`config.mk`:
```
export PLATFORM = ihp-sg13g2
export DESIGN_NAME = debounce_ce_gen
export DESIGN_NICKNAME = d
export VERILOG_FILES = /design/src/rtl/debounce_ce_gen.sv
export SDC_FILE = /design/constraint.sdc
export NUM_CORES = 1
export LEC_CHECK = 0
export BUFFER_PORTS_ARGS = -buffer_cell sg13g2_buf_4
export CELL_PAD_IN_SITES_DETAIL_PLACEMENT = 2
export CELL_PAD_IN_SITES_GLOBAL_PLACEMENT = 2
export CORE_AREA = 18 18 81 84
export DETAILED_ROUTE_END_ITERATION = 8
export DIE_AREA = 0 0 99 102
export HOLD_SLACK_MARGIN = 0.05
export PLACE_DENSITY_LB_ADDON = 0.1
export SYNTH_ARGS = -nofsm -noshare
export SYNTH_HDL_FRONTEND = slang
export SYNTH_SLANG_ARGS = --single-unit
```
`constraint.sdc`:
```
create_clock -name Clk -period 1.11 [get_ports Clk]
set_clock_uncertainty 0.1 [all_clocks]
set_input_delay 0.0555 -clock Clk [delete_from_list [all_inputs] [get_ports Clk]]
set_output_delay 0.0555 -clock Clk [all_outputs]
set_load 0.005 [all_outputs]
```
`src/rtl/debounce_ce_gen.sv`:
```
// Synchronises and debounces a raw switch level, then drives a downstream flop's D and ce.
// Define DEBOUNCE_RISE_ONLY_EN to pulse ce only on accepted 0->1 changes.
module debounce_ce_gen #(
    parameter int SYNC_STAGES     = 2,
    parameter int DEBOUNCE_CYCLES = 16
) (
    input  logic Clk,
    input  logic reset,
    input  logic raw_in,
    input  logic enable,
    output logic D,
    output logic ce,
    output logic rise,
    output logic fall,
    output logic busy
);

    localparam int CNT_W = $clog2(DEBOUNCE_CYCLES + 1);

    localparam logic [0:0] ST_STABLE = 1'b0;
    localparam logic [0:0] ST_COUNT  = 1'b1;

    localparam logic [CNT_W-1:0] CNT_ONE  = CNT_W'(1);
    localparam logic [CNT_W-1:0] CNT_LAST = CNT_W'(DEBOUNCE_CYCLES - 1);

    logic [SYNC_STAGES-1:0] sync_q;
    logic                   sync_out;

    logic [0:0]       state_q, state_d;
    logic [CNT_W-1:0] cnt_q, cnt_d;
    logic             d_q, d_d;
    logic             ce_q, ce_d;
    logic             rise_q, rise_d;
    logic             fall_q, fall_d;
    logic             accept;

    // The synchroniser runs every cycle regardless of enable so it never holds a stale sample.
    // NOTE: sequential state always uses <= so every flop samples pre-edge values together.
    always_ff @(posedge Clk or negedge reset) begin
        if (!reset) begin
            sync_q <= '0;
        end else begin
            sync_q <= {sync_q[SYNC_STAGES-2:0], raw_in};
        end
    end

    assign sync_out = sync_q[SYNC_STAGES-1];

    // NOTE: every output of this block is defaulted first so no latch can be inferred.
    always_comb begin
        state_d = state_q;
        cnt_d   = cnt_q;
        d_d     = d_q;
        accept  = 1'b0;

        if (enable) begin
            case (state_q)
                ST_STABLE: begin
                    if (sync_out != d_q) begin
                        if (DEBOUNCE_CYCLES == 1) begin
                            accept = 1'b1;
                        end else begin
                            state_d = ST_COUNT;
                            cnt_d   = CNT_ONE;
                        end
                    end
                end
                ST_COUNT: begin
                    if (sync_out == d_q) begin
                        state_d = ST_STABLE;
                        cnt_d   = '0;
                    end else if (cnt_q < CNT_LAST) begin
                        cnt_d = cnt_q + 1'b1;
                    end else begin
                        accept = 1'b1;
                    end
                end
                default: begin
                    state_d = ST_STABLE;
                    cnt_d   = '0;
                end
            endcase
        end

        if (accept) begin
            d_d     = sync_out;
            state_d = ST_STABLE;
            cnt_d   = '0;
        end

        rise_d = accept & sync_out;
        fall_d = accept & ~sync_out;
`ifdef DEBOUNCE_RISE_ONLY_EN
        ce_d = rise_d;
`else
        ce_d = accept;
`endif
    end

    always_ff @(posedge Clk or negedge reset) begin
        if (!reset) begin
            state_q <= ST_STABLE;
            cnt_q   <= '0;
            d_q     <= 1'b0;
            ce_q    <= 1'b0;
            rise_q  <= 1'b0;
            fall_q  <= 1'b0;
        end else begin
            state_q <= state_d;
            cnt_q   <= cnt_d;
            d_q     <= d_d;
            ce_q    <= ce_d;
            rise_q  <= rise_d;
            fall_q  <= fall_d;
        end
    end

    assign D    = d_q;
    assign ce   = ce_q;
    assign rise = rise_q;
    assign fall = fall_q;
    assign busy = (state_q == ST_COUNT);

endmodule
```
`ihp-sg13g2_excerpts/config.mk`:
```
# Excerpt of ihp-sg13g2/config.mk
# The design's config.mk overrides what is set with ?=.
export DONT_USE_CELLS += \
sg13g2_lgcp_1 \
sg13g2_sighold \
sg13g2_slgcp_1 \
sg13g2_dfrbp_2
export IO_PLACER_V ?= Metal2
export IO_PLACER_H ?= Metal3
export MIN_ROUTING_LAYER    ?= Metal2
export MAX_ROUTING_LAYER    ?= Metal5
```
`ihp-sg13g2_excerpts/tech.lef`:
```
# Excerpt of ihp-sg13g2/lef/sg13g2_tech.lef
LAYER Metal2
  TYPE ROUTING ;
  DIRECTION VERTICAL ;
  PITCH 0.48 ;
  WIDTH 0.20 ;
END Metal2
LAYER Metal3
  TYPE ROUTING ;
  DIRECTION HORIZONTAL ;
  PITCH 0.42 ;
  WIDTH 0.20 ;
END Metal3
LAYER Metal4
  TYPE ROUTING ;
  DIRECTION VERTICAL ;
  PITCH 0.48 ;
  WIDTH 0.20 ;
END Metal4
LAYER Metal5
  TYPE ROUTING ;
  DIRECTION HORIZONTAL ;
  PITCH 0.42 ;
  WIDTH 0.20 ;
END Metal5
# Excerpt of ihp-sg13g2/lef/sg13g2_stdcell.lef
SITE CoreSite
  CLASS CORE ;
  SIZE 0.48 BY 3.78 ;
END CoreSite
```
`ihp-sg13g2_excerpts/setRC.tcl`:
```
# Excerpt of ihp-sg13g2/setRC.tcl
# kohm/um and pF/um, for estimates until the routed wires are extracted.
set_layer_rc -layer Metal2 -resistance 2.53519E-03 -capacitance 1.69121E-04
set_layer_rc -layer Metal3 -resistance 1.54329E-03 -capacitance 1.82832E-04
set_layer_rc -layer Metal4 -resistance 6.31424E-04 -capacitance 1.66454E-04
set_layer_rc -layer Metal5 -resistance 6.84051E-04 -capacitance 8.57431E-05
set_wire_rc -signal -resistance 2.07259E-03 -capacitance 1.73072E-04
set_wire_rc -clock -resistance 2.48603E-03 -capacitance 1.44812E-04
```
`ihp-sg13g2_excerpts/cells.lib`:
```
/* An excerpt, not the whole library; the values are those that the flow read. Cells: for some kinds
   of gate, the type with the most instances after synthesis of the first run. It also covers part
   of the worst setup path after synthesis of the first run. Some of that path's arcs have their
   delay table, with only the index points near the path's slews and loads. Of an arc's conditions,
   only those that set its delay on the path are kept. Further tables are examples, with their first
   few index points only. Other cells, attributes and tables are omitted. */
/* ihp-sg13g2/lib/sg13g2_stdcell_typ_1p20V_25C.lib */
library (sg13g2_stdcell_typ_1p20V_25C) {
  delay_model : table_lookup;
  capacitive_load_unit (1,pf);
  leakage_power_unit : "1pW";
  time_unit : "1ns";
  voltage_unit : "1V";
  input_threshold_pct_fall : 50;
  input_threshold_pct_rise : 50;
  nom_temperature : 25;
  nom_voltage : 1.2;
  output_threshold_pct_fall : 50;
  output_threshold_pct_rise : 50;
  slew_lower_threshold_pct_fall : 20;
  slew_lower_threshold_pct_rise : 20;
  slew_upper_threshold_pct_fall : 80;
  slew_upper_threshold_pct_rise : 80;
  operating_conditions (sg13g2_stdcell_typ_1p20V_25C) {
    process : 1;
    temperature : 25;
    voltage : 1.2;
  }
  power_lut_template (POWER_7x7ds1) {
    variable_1 : input_transition_time;
    variable_2 : total_output_net_capacitance;
  }
  lu_table_template (TIMING_DELAY_7x7ds1) {
    variable_1 : input_net_transition;
    variable_2 : total_output_net_capacitance;
  }
  power_lut_template (passive_POWER_7x1ds1) {
    variable_1 : input_transition_time;
  }
  cell (sg13g2_dfrbpq_1) {
    area : 48.9888;
    cell_leakage_power : 510.516;
    pin (Q) {
      direction : "output";
      function : "IQ";
      timing () {
        related_pin : "CLK";
        timing_sense : non_unate;
        timing_type : rising_edge;
        cell_rise (TIMING_DELAY_7x7ds1) {
          index_1 ("0.0186, 0.0966");
          index_2 ("0.001, 0.0234");
          values ( \
            "0.156312, 0.221556", \
            "0.193883, 0.259702" \
          );
        }
      }
    }
    pin (CLK) {
      direction : "input";
      capacitance : 0.00276968;
      internal_power () {
        rise_power (passive_POWER_7x1ds1) {
          index_1 ("0.0186, 0.0966");
          values ( \
            "0.0110468, 0.0106605" \
          );
        }
      }
    }
    pin (D) {
      direction : "input";
      capacitance : 0.00141962;
    }
    pin (RESET_B) {
      direction : "input";
      capacitance : 0.00508666;
    }
    ff (IQ,IQN) {
      clear : "RESET_B'";
      clocked_on : "CLK";
      next_state : "D";
    }
  }
  cell (sg13g2_inv_1) {
    area : 5.4432;
    cell_leakage_power : 63.0032;
    pin (Y) {
      direction : "output";
      function : "!(A)";
    }
    pin (A) {
      direction : "input";
      capacitance : 0.00286745;
    }
  }
  cell (sg13g2_mux2_1) {
    area : 18.144;
    pin (X) {
      direction : "output";
      function : "(!S*A0)+(S*A1)";
      timing () {
        related_pin : "S";
        timing_sense : negative_unate;
        timing_type : combinational;
        when : "(A0 * !A1)";
        cell_rise (TIMING_DELAY_7x7ds1) {
          index_1 ("0.0186, 0.0966, 0.174");
          index_2 ("0.001, 0.0234");
          values ( \
            "0.115562, 0.184804", \
            "0.148863, 0.218209", \
            "0.169573, 0.238893" \
          );
        }
      }
    }
    pin (A0) {
      direction : "input";
      capacitance : 0.00278055;
    }
    pin (A1) {
      direction : "input";
      capacitance : 0.00288461;
    }
    pin (S) {
      direction : "input";
      capacitance : 0.00505031;
    }
  }
  cell (sg13g2_nand2_1) {
    area : 7.2576;
    cell_leakage_power : 81.2456;
    pin (Y) {
      direction : "output";
      function : "!(A*B)";
    }
    pin (A) {
      direction : "input";
      capacitance : 0.00288593;
    }
    pin (B) {
      direction : "input";
      capacitance : 0.00297812;
    }
  }
  cell (sg13g2_nand4_1) {
    area : 10.8864;
    pin (Y) {
      direction : "output";
      function : "!(A*B*C*D)";
      timing () {
        related_pin : "D";
        timing_sense : negative_unate;
        timing_type : combinational;
        cell_fall (TIMING_DELAY_7x7ds1) {
          index_1 ("0.0186, 0.0966");
          index_2 ("0.001, 0.0234, 0.039");
          values ( \
            "0.0829563, 0.26089, 0.383439", \
            "0.108794, 0.289985, 0.412895" \
          );
        }
      }
    }
    pin (A) {
      direction : "input";
      capacitance : 0.00287103;
    }
    pin (B) {
      direction : "input";
      capacitance : 0.00301034;
    }
    pin (C) {
      direction : "input";
      capacitance : 0.00302907;
    }
    pin (D) {
      direction : "input";
      capacitance : 0.00299934;
    }
  }
  cell (sg13g2_nor2b_1) {
    area : 9.072;
    pin (Y) {
      direction : "output";
      function : "!(A+!B_N)";
      timing () {
        related_pin : "B_N";
        timing_sense : positive_unate;
        timing_type : combinational;
        cell_fall (TIMING_DELAY_7x7ds1) {
          index_1 ("0.0186, 0.0966");
          index_2 ("0.001, 0.0234");
          values ( \
            "0.0589287, 0.112919", \
            "0.0923238, 0.147495" \
          );
        }
      }
    }
    pin (A) {
      direction : "input";
      capacitance : 0.00292348;
    }
    pin (B_N) {
      direction : "input";
      capacitance : 0.00226593;
    }
  }
  cell (sg13g2_nor3_1) {
    area : 9.072;
    cell_leakage_power : 95.0841;
    pin (Y) {
      direction : "output";
      function : "!(A+B+C)";
    }
    pin (A) {
      direction : "input";
      capacitance : 0.00301098;
    }
    pin (B) {
      direction : "input";
      capacitance : 0.00302226;
    }
    pin (C) {
      direction : "input";
      capacitance : 0.00289876;
    }
  }
  cell (sg13g2_o21ai_1) {
    area : 9.072;
    cell_leakage_power : 126.64;
    pin (Y) {
      direction : "output";
      function : "!((A1+A2)*B1)";
      internal_power () {
        related_pin : "B1";
        rise_power (POWER_7x7ds1) {
          index_1 ("0.0186, 0.0966");
          index_2 ("0.001, 0.0234");
          values ( \
            "0.00172614, 0.00224959", \
            "0.00156982, 0.00200902" \
          );
        }
      }
    }
    pin (A1) {
      direction : "input";
      capacitance : 0.00337155;
    }
    pin (A2) {
      direction : "input";
      capacitance : 0.0033406;
    }
    pin (B1) {
      direction : "input";
      capacitance : 0.00320963;
    }
  }
}
```
* The excerpt's cells in the synthesized netlist of the first run
** Cells by type
- dfrbpq_1 :: number 12, area 587.9 µm²
- o21ai_1 :: number 6, area 54.4 µm²
- nand2_1 :: number 6, area 43.5 µm²
- nor3_1 :: number 5, area 45.4 µm²
- inv_1 :: number 5, area 27.2 µm²
- nor2b_1 :: number 2, area 18.1 µm²
- mux2_1 :: number 1, area 18.1 µm²
- nand4_1 :: number 1, area 10.9 µm²
- other types (9) :: number 12, area 123.3 µm²
- total :: number 50, area 928.9 µm²

* Worst setup path after synthesis of the first run, arc by arc
OpenSTA, ideal clock, no wires.
** Launch
- Kind :: register to register
- Clock arrival at the launching flip-flop :: 0.0000 ns
** Arc by arc
- dfrbpq_1 :: pins CLK to Q, transitions rise to rise, input slew 0.0000 ns, fanout 6, load 0.0183 pF, arc delay 0.1977 ns, output arrival 0.1977 ns
- nand4_1 :: pins D to Y, transitions rise to fall, input slew 0.0836 ns, fanout 1, load 0.0022 pF, arc delay 0.1145 ns, output arrival 0.3122 ns
- nor2b_1 :: pins B_N to Y, transitions fall to fall, input slew 0.0695 ns, fanout 3, load 0.0082 pF, arc delay 0.0983 ns, output arrival 0.4104 ns
- nand2b_2 :: pins A_N to Y, transitions fall to fall, input slew 0.0402 ns, fanout 4, load 0.0135 pF, arc delay 0.1232 ns, output arrival 0.5336 ns
- mux2_1 :: pins S to X, transitions fall to rise, input slew 0.0645 ns, fanout 1, load 0.0014 pF, arc delay 0.1364 ns, output arrival 0.6700 ns
** At the end point
- Data arrival time :: 0.6700 ns
- Required time :: 0.8915 ns
- Setup slack :: 0.2214 ns

==> out/metrics.cfg, run 1 <==
[die]
start_util_pct=23.17
taps=0
dieArea_um2=10100
die_w_um=99
io_pins=9
coreArea_um2=4010
rows=17
fp.dieH_um=102

[hold_path]
min_from=sync_q[0]$_DFF_PN0_
min_path_type=flop to flop

[setup_path]
critPathLaunch=enable
crit_fanout=6
timing.rr.start=D$_DFFE_PN0P_
end_kind=flop
worstPathArrival_ps=960
worstPathRequired_ps=1070
slowest_delay_ps=350
critPathKind=input port to flop
slowest_stage=dlygate4sd3_1
start_kind=input port
cp_cell_sequence=dlygate4sd3_1, buf_4, inv_1, nor2_1, nand2b_2, mux2_1

[run_status]
outcome=finished, final reports clean

[final_layout]
multi_input_area_um2=313.9
regArea_um2=587.9
layout-drive-gt1-share_pct=18.84
final_nets=75
num_antenna_cells=0
postLayoutCellArea_um2=1159
fillers=287
areaGrowthSynthToFinish_pct=24.80

[power]
combinationalPowerShare_pct=9.9
p_seq_share_pct=73.4
power.switching_uw=147.3
clkPwrFrac_pct=16.7
switching_share_pct=17.31
max-vdd-ir-drop_uv=2070
internal-power_uw=703.5
leakage_uw=0.1805
cellPowerDensity_nw_per_um2=733.9

[synth]
synthesis.instances=50
synth_top_area_share_pct=63.28
synth-seq-area-share_pct=63.28
synthTopCellsByArea=dfrbpq_1 (63%), o21ai_1 (5.9%), nor3_1 (4.9%)
ys_top_cells_by_count=dfrbpq_1 (12), nand2_1 (6), o21ai_1 (6)
synth_top_cell_by_area=dfrbpq_1
synthFlopType=dfrbpq_1
synth.avg_cell_area_um2=18.58
yosysWarnings=1
synth_nets=54
syn_area_um2=929.0
synth.most_common_cell=dfrbpq_1
synth.distinct_cells=17
ys_ff_latch=12

[clock_network]
path_clk_slew_ps=70
cts_buffer_depth=2
h-tree-depth=1
cts_root_buf=buf_2
tritoncts_num_sinks=12
cts-resized-gates=0
clock_latency_ps=170
cts_made_buffers=3
cts_tree=built

[grt]
grt_pass1_wl_mm=2.743
grt_overflow=0
antenna_found_initial=0
grt_usage_pct=2.566
grt_max_degree=9
first_global_vias=457

[place]
hpwlAfterDp_mm=1.285
place_ws_ps=107.1
gp_congestion=0.4566
place_area_um2=1074
portBuffers=8

[job]
maxCapViolCount=0

[sta]
timing.hold.ws_ps=104.0
drv_fanout=0
slew_viol_final=0
min_period_ps=1007
hold_viol=0
fin_ws_ps=102.6
worst_pin_slew_ps=224.9
rsz0062_at_grt=no
max-slew-margin-rel_pct=91.03
fmax_ghz=0.9927
setup_viol=0
fin_crit_sh_pct=90.75
fin_setup_tns_ps=0

[routing]
viasPerCell=5.841
drtIter0Drc=10
postRouteWirelength_mm=1.644
via_count=403
drc=0
wire_per_inst_um=23.83
firstDrtPassIters=2
ant_nets=0

==> cell usage in the layout, fill, tap and decap left out, drive strengths merged, types with 2 or more instances in the layout <==
cell type / n
dlygate4sd3: 3
buf: 16
nand2: 6
nor2b: 2
o21ai: 6
dfrbpq: 12
inv: 5
a21oi: 3
nand3: 2
nor3: 5
==> flip-flops by register name, indices dropped and copies added, names as in the netlist <==
| register | count |
|---|---|
| sync_q | 2 |
| cnt_q | 5 |
| ce | 1 |
| fall | 1 |
| rise | 1 |
| busy | 1 |
| D | 1 |
==> cell families (layout without fill, tap and decap cells) <==
group / Yosys count / count (layout) / share of synthesized area, %
AO/OA/AOI/OAI: 10 / 10 / 9.957
XOR/XNOR: 1 / 1 / 1.563
buffers and inverters: 5 / 24 / 2.930
flip-flops: 12 / 12 / 63.28
multiplexers: 1 / 1 / 1.953
AND/OR/NAND/NOR: 21 / 21 / 20.31
==> final timing paths <==
check	slack, ps	to	depth (start not counted)
hold / removal	100	sync_q[1]$_DFF_PN0_	0
setup / recovery	100	D$_DFFE_PN0P_	6
max in group asynchronous	280	ce$_DFF_PN0_	3
setup reg to reg	140	busy$_DFFE_PN0P_	4
hold reg to reg	100	sync_q[1]$_DFF_PN0_	0
min in group asynchronous	340	cnt_q[0]$_DFFE_PN0P_	2
==> worst max-delay path, delay by kind of cell <==
| family | cells | cell delay [ps] |
|---|---|---|
| buffers and inverters | 3 | 540 |
| multiplexers | 1 | 140 |
| AND/OR/NAND/NOR | 2 | 230 |
==> final cells by class <==
type	instances	area share (%)
Clock buffer	3	2.347
Inverter	5	2.347
Multi-Input combinational cell	33	27.07
Sequential cell	12	50.70
Timing Repair Buffer	16	17.53
==> per-layer routing <==
metal / vias up / routed length [µm] / GRT usage (%)
Metal1: 219 / - / -
Metal2: 184 / 812 / 5.924
Metal3: 0 / 832 / 4.459
Metal4: 0 / 0 / 0
Metal5: - / 0 / 0
==> power by group through the flow <==
stage | logic (µW) | clock network [µW] | registers [µW]
2_1_floorplan | 35.5 | 0 | 638
3_3_place_gp | 76.6 | 0 | 636
3_5_place_dp | 77.1 | 0 | 636
4_1_cts | 84.4 | 149 | 624
5_1_grt | 97.0 | 166 | 625
6_report | 84.3 | 142 | 625
==> metrics by stage <==
| step | std cells | total power, µW | utilization, % |
|---|---|---|---|
| after detailed placement | 62 | 713.2 | 26.79 |
| after floorplan | 50 | 674.0 | - |
| after global placement | 62 | 712.5 | 26.79 |
| after global routing | 69 | 887.8 | 28.91 |
| final | 69 | 850.9 | 28.91 |
| after CTS | 68 | 857.1 | 28.69 |
==> repair_timing <==
action / 4_1_cts / 5_1_grt
setup endpoints to repair: 0 / 2
setup buffers: 0 / 1
hold buffers: 3 / 0
endpoints found under the hold margin: 6 / 0
No activity file was read; power rests on OpenSTA's default activity.
==> inputs of run 2 (changes only) <==
--- a/config.mk
+++ b/config.mk
@@ -13,4 +13,5 @@
 export DIE_AREA = 0 0 99 102
 export HOLD_SLACK_MARGIN = 0.05
+export MAX_ROUTING_LAYER = Metal4
 export PLACE_DENSITY_LB_ADDON = 0.1
 export SYNTH_ARGS = -nofsm -noshare
==> constraint.sdc (replaced) <==
create_clock -name Clk -period 1.11 [get_ports Clk]
set_clock_uncertainty 0.1 [all_clocks]
set_input_delay 0.111 -clock Clk [delete_from_list [all_inputs] [get_ports Clk]]
set_output_delay 0.111 -clock Clk [all_outputs]
set_load 0.005 [all_outputs]
==> out/metrics.cfg, run 2 (same netlist as run 1, synthesis figures left out) <==
[setup_path]
slowest_delay_ps=350
worstPathRequired_ps=1070
critPathLaunch=enable
slowest_stage=dlygate4sd3_1
crit_family=buffers and inverters
cp_cell_sequence=dlygate4sd3_1, buf_4, inv_1, nor2_2, nand2b_2, mux2_1
path_depth=6
start_kind=input port
end_kind=flop
r2r.worst_path.cells=3
worstPathArrival_ps=970
timing.rr.start=D$_DFFE_PN0P_
timing.rr.end=cnt_q[2]$_DFFE_PN0P_
critPathKind=input port to flop
crit_end=D$_DFFE_PN0P_
reg2reg_slack_ps=140
crit_fanout=6
critPathBufInv=3

[routing]
via_count=400
ant_nets=0
drtIter0Drc=4
viasPerCell=5.797
wire_per_inst_um=23.90
firstDrtPassIters=2
drc=0
postRouteWirelength_mm=1.649

[final_layout]
final_nets=75
num_antenna_cells=0
layout-drive-gt1-share_pct=20.29
top_register=cnt_q
final_common_cell=dfrbpq_1
areaGrowthSynthToFinish_pct=25.20
final_cell_mix=dfrbpq_1 (12), buf_4 (8), o21ai_1 (6), nand2_1 (6)
largest_register_ffs=5
top_regs=cnt_q x5, sync_q x2

[grt]
grt_pass1_wl_mm=2.750
antenna_found_initial=0
first_global_vias=462
grt_max_degree=9
grt_usage_pct=3.542
grt_overflow=0

[place]
gp_congestion=0.5621
portBuffers=8
hpwlAfterDp_mm=1.285

[hold_path]
min_path_type=flop to flop
min_from=sync_q[0]$_DFF_PN0_

[clock_network]
cts_buffer_depth=2
tritoncts_num_sinks=12
cts_root_buf=buf_2
h-tree-depth=1
clock_latency_ps=170
path_clk_slew_ps=70
cts_made_buffers=3
cts_tree=built

[sta]
worst_pin_slew_ps=227.5
fmax_ghz=0.9843
timing.hold.ws_ps=104.0
hold_viol=0
drv_fanout=0
fin_setup_tns_ps=0
setup_viol=0
rsz0062_at_grt=no
min_period_ps=1016
fin_crit_sh_pct=91.52
max-slew-margin-rel_pct=90.93
slew_viol_final=0

[die]
die_w_um=99
coreArea_um2=4010
rows=17
taps=0
start_util_pct=23.17
io_pins=9
dieArea_um2=10100
fp.dieH_um=102

[run_status]
outcome=finished, final reports clean

[job]
maxCapViolCount=0

[power]
cellPowerDensity_nw_per_um2=732.5
leakage_uw=0.1802
max-vdd-ir-drop_uv=2084

run 2: per-layer routing:
metal   share of wire (%)  vias up  wire length, µm  track usage [%]
Metal1                  -      219                -                -
Metal5                  0        -                0                -
Metal2                 49      181              813            5.924
Metal3                 51        0              836            4.459
Metal4                  0        0                0                0
run 2: how the worst min path moves through the flow:
stage	endpoint	cells past startpoint	slack, ps
after floorplan	sync_q[0]$_DFF_PN0_	0	40
after global placement	sync_q[1]$_DFF_PN0_	0	80
after detailed placement	sync_q[1]$_DFF_PN0_	0	90
after CTS	sync_q[1]$_DFF_PN0_	0	110
after global routing	sync_q[1]$_DFF_PN0_	0	110
final	sync_q[1]$_DFF_PN0_	0	100
run 2: cell type report:
cell class              count  area [µm²]
inverters                   5       27.22
multi-input cells          33       317.5
clock buffers               3       27.22
flip-flops and latches     12       587.9
repair buffers             16       203.2
fillers                   287        2847
run 2: stage by stage:
stage	std cells	worst slack, ps	utilization [%]	cell area (µm²)	total power (µW)
6_report	69	94.09	29.00	1163	851.9
2_1_floorplan	50	221.4	-	929.0	674.0
4_1_cts	68	47.63	28.69	1150	857.1
3_3_place_gp	62	72.72	26.79	1074	712.5
3_5_place_dp	62	107.1	26.79	1074	713.2
5_1_grt	69	25.80	29.00	1163	888.7
run 2: what timing repair did:
action                                  CTS  global route
hold buffers                              3             0
endpoints found under the setup margin    0             3
hold endpoints to repair                  6             0
setup buffers                             0             1
gates resized for setup                   0             1
run 2: power by group:
group          total [µW]  internal (µW)  switching [µW]
Clock                 143           54.2            88.1
Combinational        84.9           38.5            46.4
Sequential            624            611            13.5
==> inputs of run 3 (changes only) <==
--- a/config.mk
+++ b/config.mk
@@ -14,5 +14,5 @@
 export HOLD_SLACK_MARGIN = 0.05
 export MAX_ROUTING_LAYER = Metal4
-export PLACE_DENSITY_LB_ADDON = 0.1
+export PLACE_DENSITY = 0.52
 export SYNTH_ARGS = -nofsm -noshare
 export SYNTH_HDL_FRONTEND = slang
==> constraint.sdc (replaced) <==
create_clock -name Clk -period 1.1 [get_ports Clk]
set_clock_uncertainty 0.1 [all_clocks]
set_input_delay 0.165 -clock Clk [delete_from_list [all_inputs] [get_ports Clk]]
set_output_delay 0.165 -clock Clk [all_outputs]
set_load 0.005 [all_outputs]
==> out/metrics.cfg, run 3 (same netlist as run 1, synthesis figures left out) <==
[die]
fp.dieH_um=102
dieArea_um2=10100
io_pins=9
rows=17
start_util_pct=23.17
die_w_um=99
taps=0
coreArea_um2=4010

[place]
hpwlAfterDp_mm=1.323
gp_congestion=0.5791
portBuffers=8
place_area_um2=1083

[final_layout]
final_cell_mix=dfrbpq_1 (12), buf_4 (8), o21ai_1 (6), nand2_1 (6), buf_1 (6)
final_nets=75
top_regs=cnt_q x5, sync_q x2
regArea_um2=587.9
top_register=cnt_q
fillers=291
multi_input_area_um2=313.9
postLayoutCellArea_um2=1141
areaGrowthSynthToFinish_pct=22.85
largest_register_ffs=5
num_antenna_cells=0
fin_util_pct=28.46
layout-drive-gt1-share_pct=18.84
final_common_cell=dfrbpq_1

[sta]
setup_viol=0
fin_setup_tns_ps=0
timing.hold.ws_ps=80.94
fin_crit_sh_pct=92.44
max-slew-margin-rel_pct=93.44
hold_viol=0
fmax_ghz=0.9835
min_period_ps=1017
worst_pin_slew_ps=164.6
slew_viol_final=0
rsz0062_at_grt=no
drv_fanout=0

[grt]
grt_use_metal2_pct=6.300
first_global_vias=445
use_metal4_pct=0
grt_use_metal3_pct=3.865
grt_pass1_wl_mm=2.700
busiest_layer=Metal2
grt_max_degree=9
grt_usage_pct=3.427
grt_overflow=0
antenna_found_initial=0

[setup_path]
end_kind=flop
worstPathRequired_ps=1050
slowest_delay_ps=240
timing.rr.end=cnt_q[3]$_DFFE_PN0P_
critPathBufInv=2
worstPathArrival_ps=960
crit_family=flip-flops
r2r.worst_path.cells=5
cp_cell_sequence=xor2_1, buf_1, buf_1, nand3b_1, o21ai_1
critPathKind=flop to flop
crit_fanout=4
start_kind=flop
slowest_stage=dfrbpq_1
timing.rr.start=sync_q[1]$_DFF_PN0_
crit_top_cell=buf_1
reg2reg_slack_ps=80

[power]
p_seq_share_pct=74.9
clkPwrFrac_pct=16.8
leakage_uw=0.1803
combinationalPowerShare_pct=8.2
internal-power_uw=703.8
switching_share_pct=17.27
power.switching_uw=147.0
cellPowerDensity_nw_per_um2=745.6
max-vdd-ir-drop_uv=3100

[routing]
firstDrtPassIters=2
viasPerCell=5.739
postRouteWirelength_mm=1.654
wire_per_inst_um=23.97
wl_metal4_um=0
ant_nets=0
dr_wl_metal3_um=703
drc=0
via_count=396
drt-metal2-wl_um=951
drtIter0Drc=21

[clock_network]
cts_made_buffers=3
cts_root_buf=buf_2
path_clk_slew_ps=70
cts_tree=built
clock_latency_ps=170
cts-resized-gates=0
h-tree-depth=1
tritoncts_num_sinks=12
cts_buffer_depth=2

[hold_path]
min_path_type=input port to asynchronous set/reset pin

[job]
maxCapViolCount=0

[run_status]
outcome=finished, final reports clean

[run 3: worst max path at each step]
stage / from / end / slack (ps) / depth (start not counted)
3_5_place_dp: sync_q[1]$_DFF_PN0_ / cnt_q[1]$_DFFE_PN0P_ / 130 / 5
2_1_floorplan: cnt_q[1]$_DFFE_PN0P_ / D$_DFFE_PN0P_ / 210 / 4
5_1_grt: cnt_q[1]$_DFFE_PN0P_ / cnt_q[1]$_DFFE_PN0P_ / 0.7 / 4
6_report: sync_q[1]$_DFF_PN0_ / cnt_q[3]$_DFFE_PN0P_ / 80 / 5
3_3_place_gp: cnt_q[1]$_DFFE_PN0P_ / D$_DFFE_PN0P_ / 160 / 4
4_1_cts: cnt_q[1]$_DFFE_PN0P_ / D$_DFFE_PN0P_ / 110 / 4
[run 3: what timing repair did]
action	4_1_cts	5_1_grt
endpoints found under the hold margin	1	0
endpoints found under the setup margin	0	2
setup buffers	0	2
hold buffers	1	0
[run 3: power by group through the flow]
stage | clock [µW] | combinational (µW) | sequential, µW
after global routing | 163 | 81.4 | 641
after detailed placement | 0 | 67.2 | 649
after floorplan | 0 | 35.9 | 644
after CTS | 148 | 69.8 | 637
after global placement | 0 | 65.1 | 648
final | 143 | 70.0 | 638
[run 3: cell type report]
class	count	area share, %
clock buffers	3	2.385
multi-input cells	33	27.50
repair buffers	16	16.22
inverters	5	2.385
flip-flops and latches	12	51.51
[run 3: worst register-to-register path, stage by stage (launching register included)]
cell	delay, ps
dfrbpq_1	240
xor2_1	200
buf_1	110
buf_1	70
nand3b_1	90
o21ai_1	90
[run 3: stage by stage]
stage          setup WS [ps]  total power, µW  instances
5_1_grt               0.6887            884.8         69
3_3_place_gp           159.7            713.4         63
2_1_floorplan          211.4            680.2         50
4_1_cts                105.5            855.6         67
6_report               83.20            850.9         69
3_5_place_dp           131.7            716.5         63
[run 3: routing by layer]
layer	vias to the layer above	part of all wire, %
Metal2	177	57
Metal3	0	43
Metal1	219	-
Metal5	-	0
Metal4	0	0
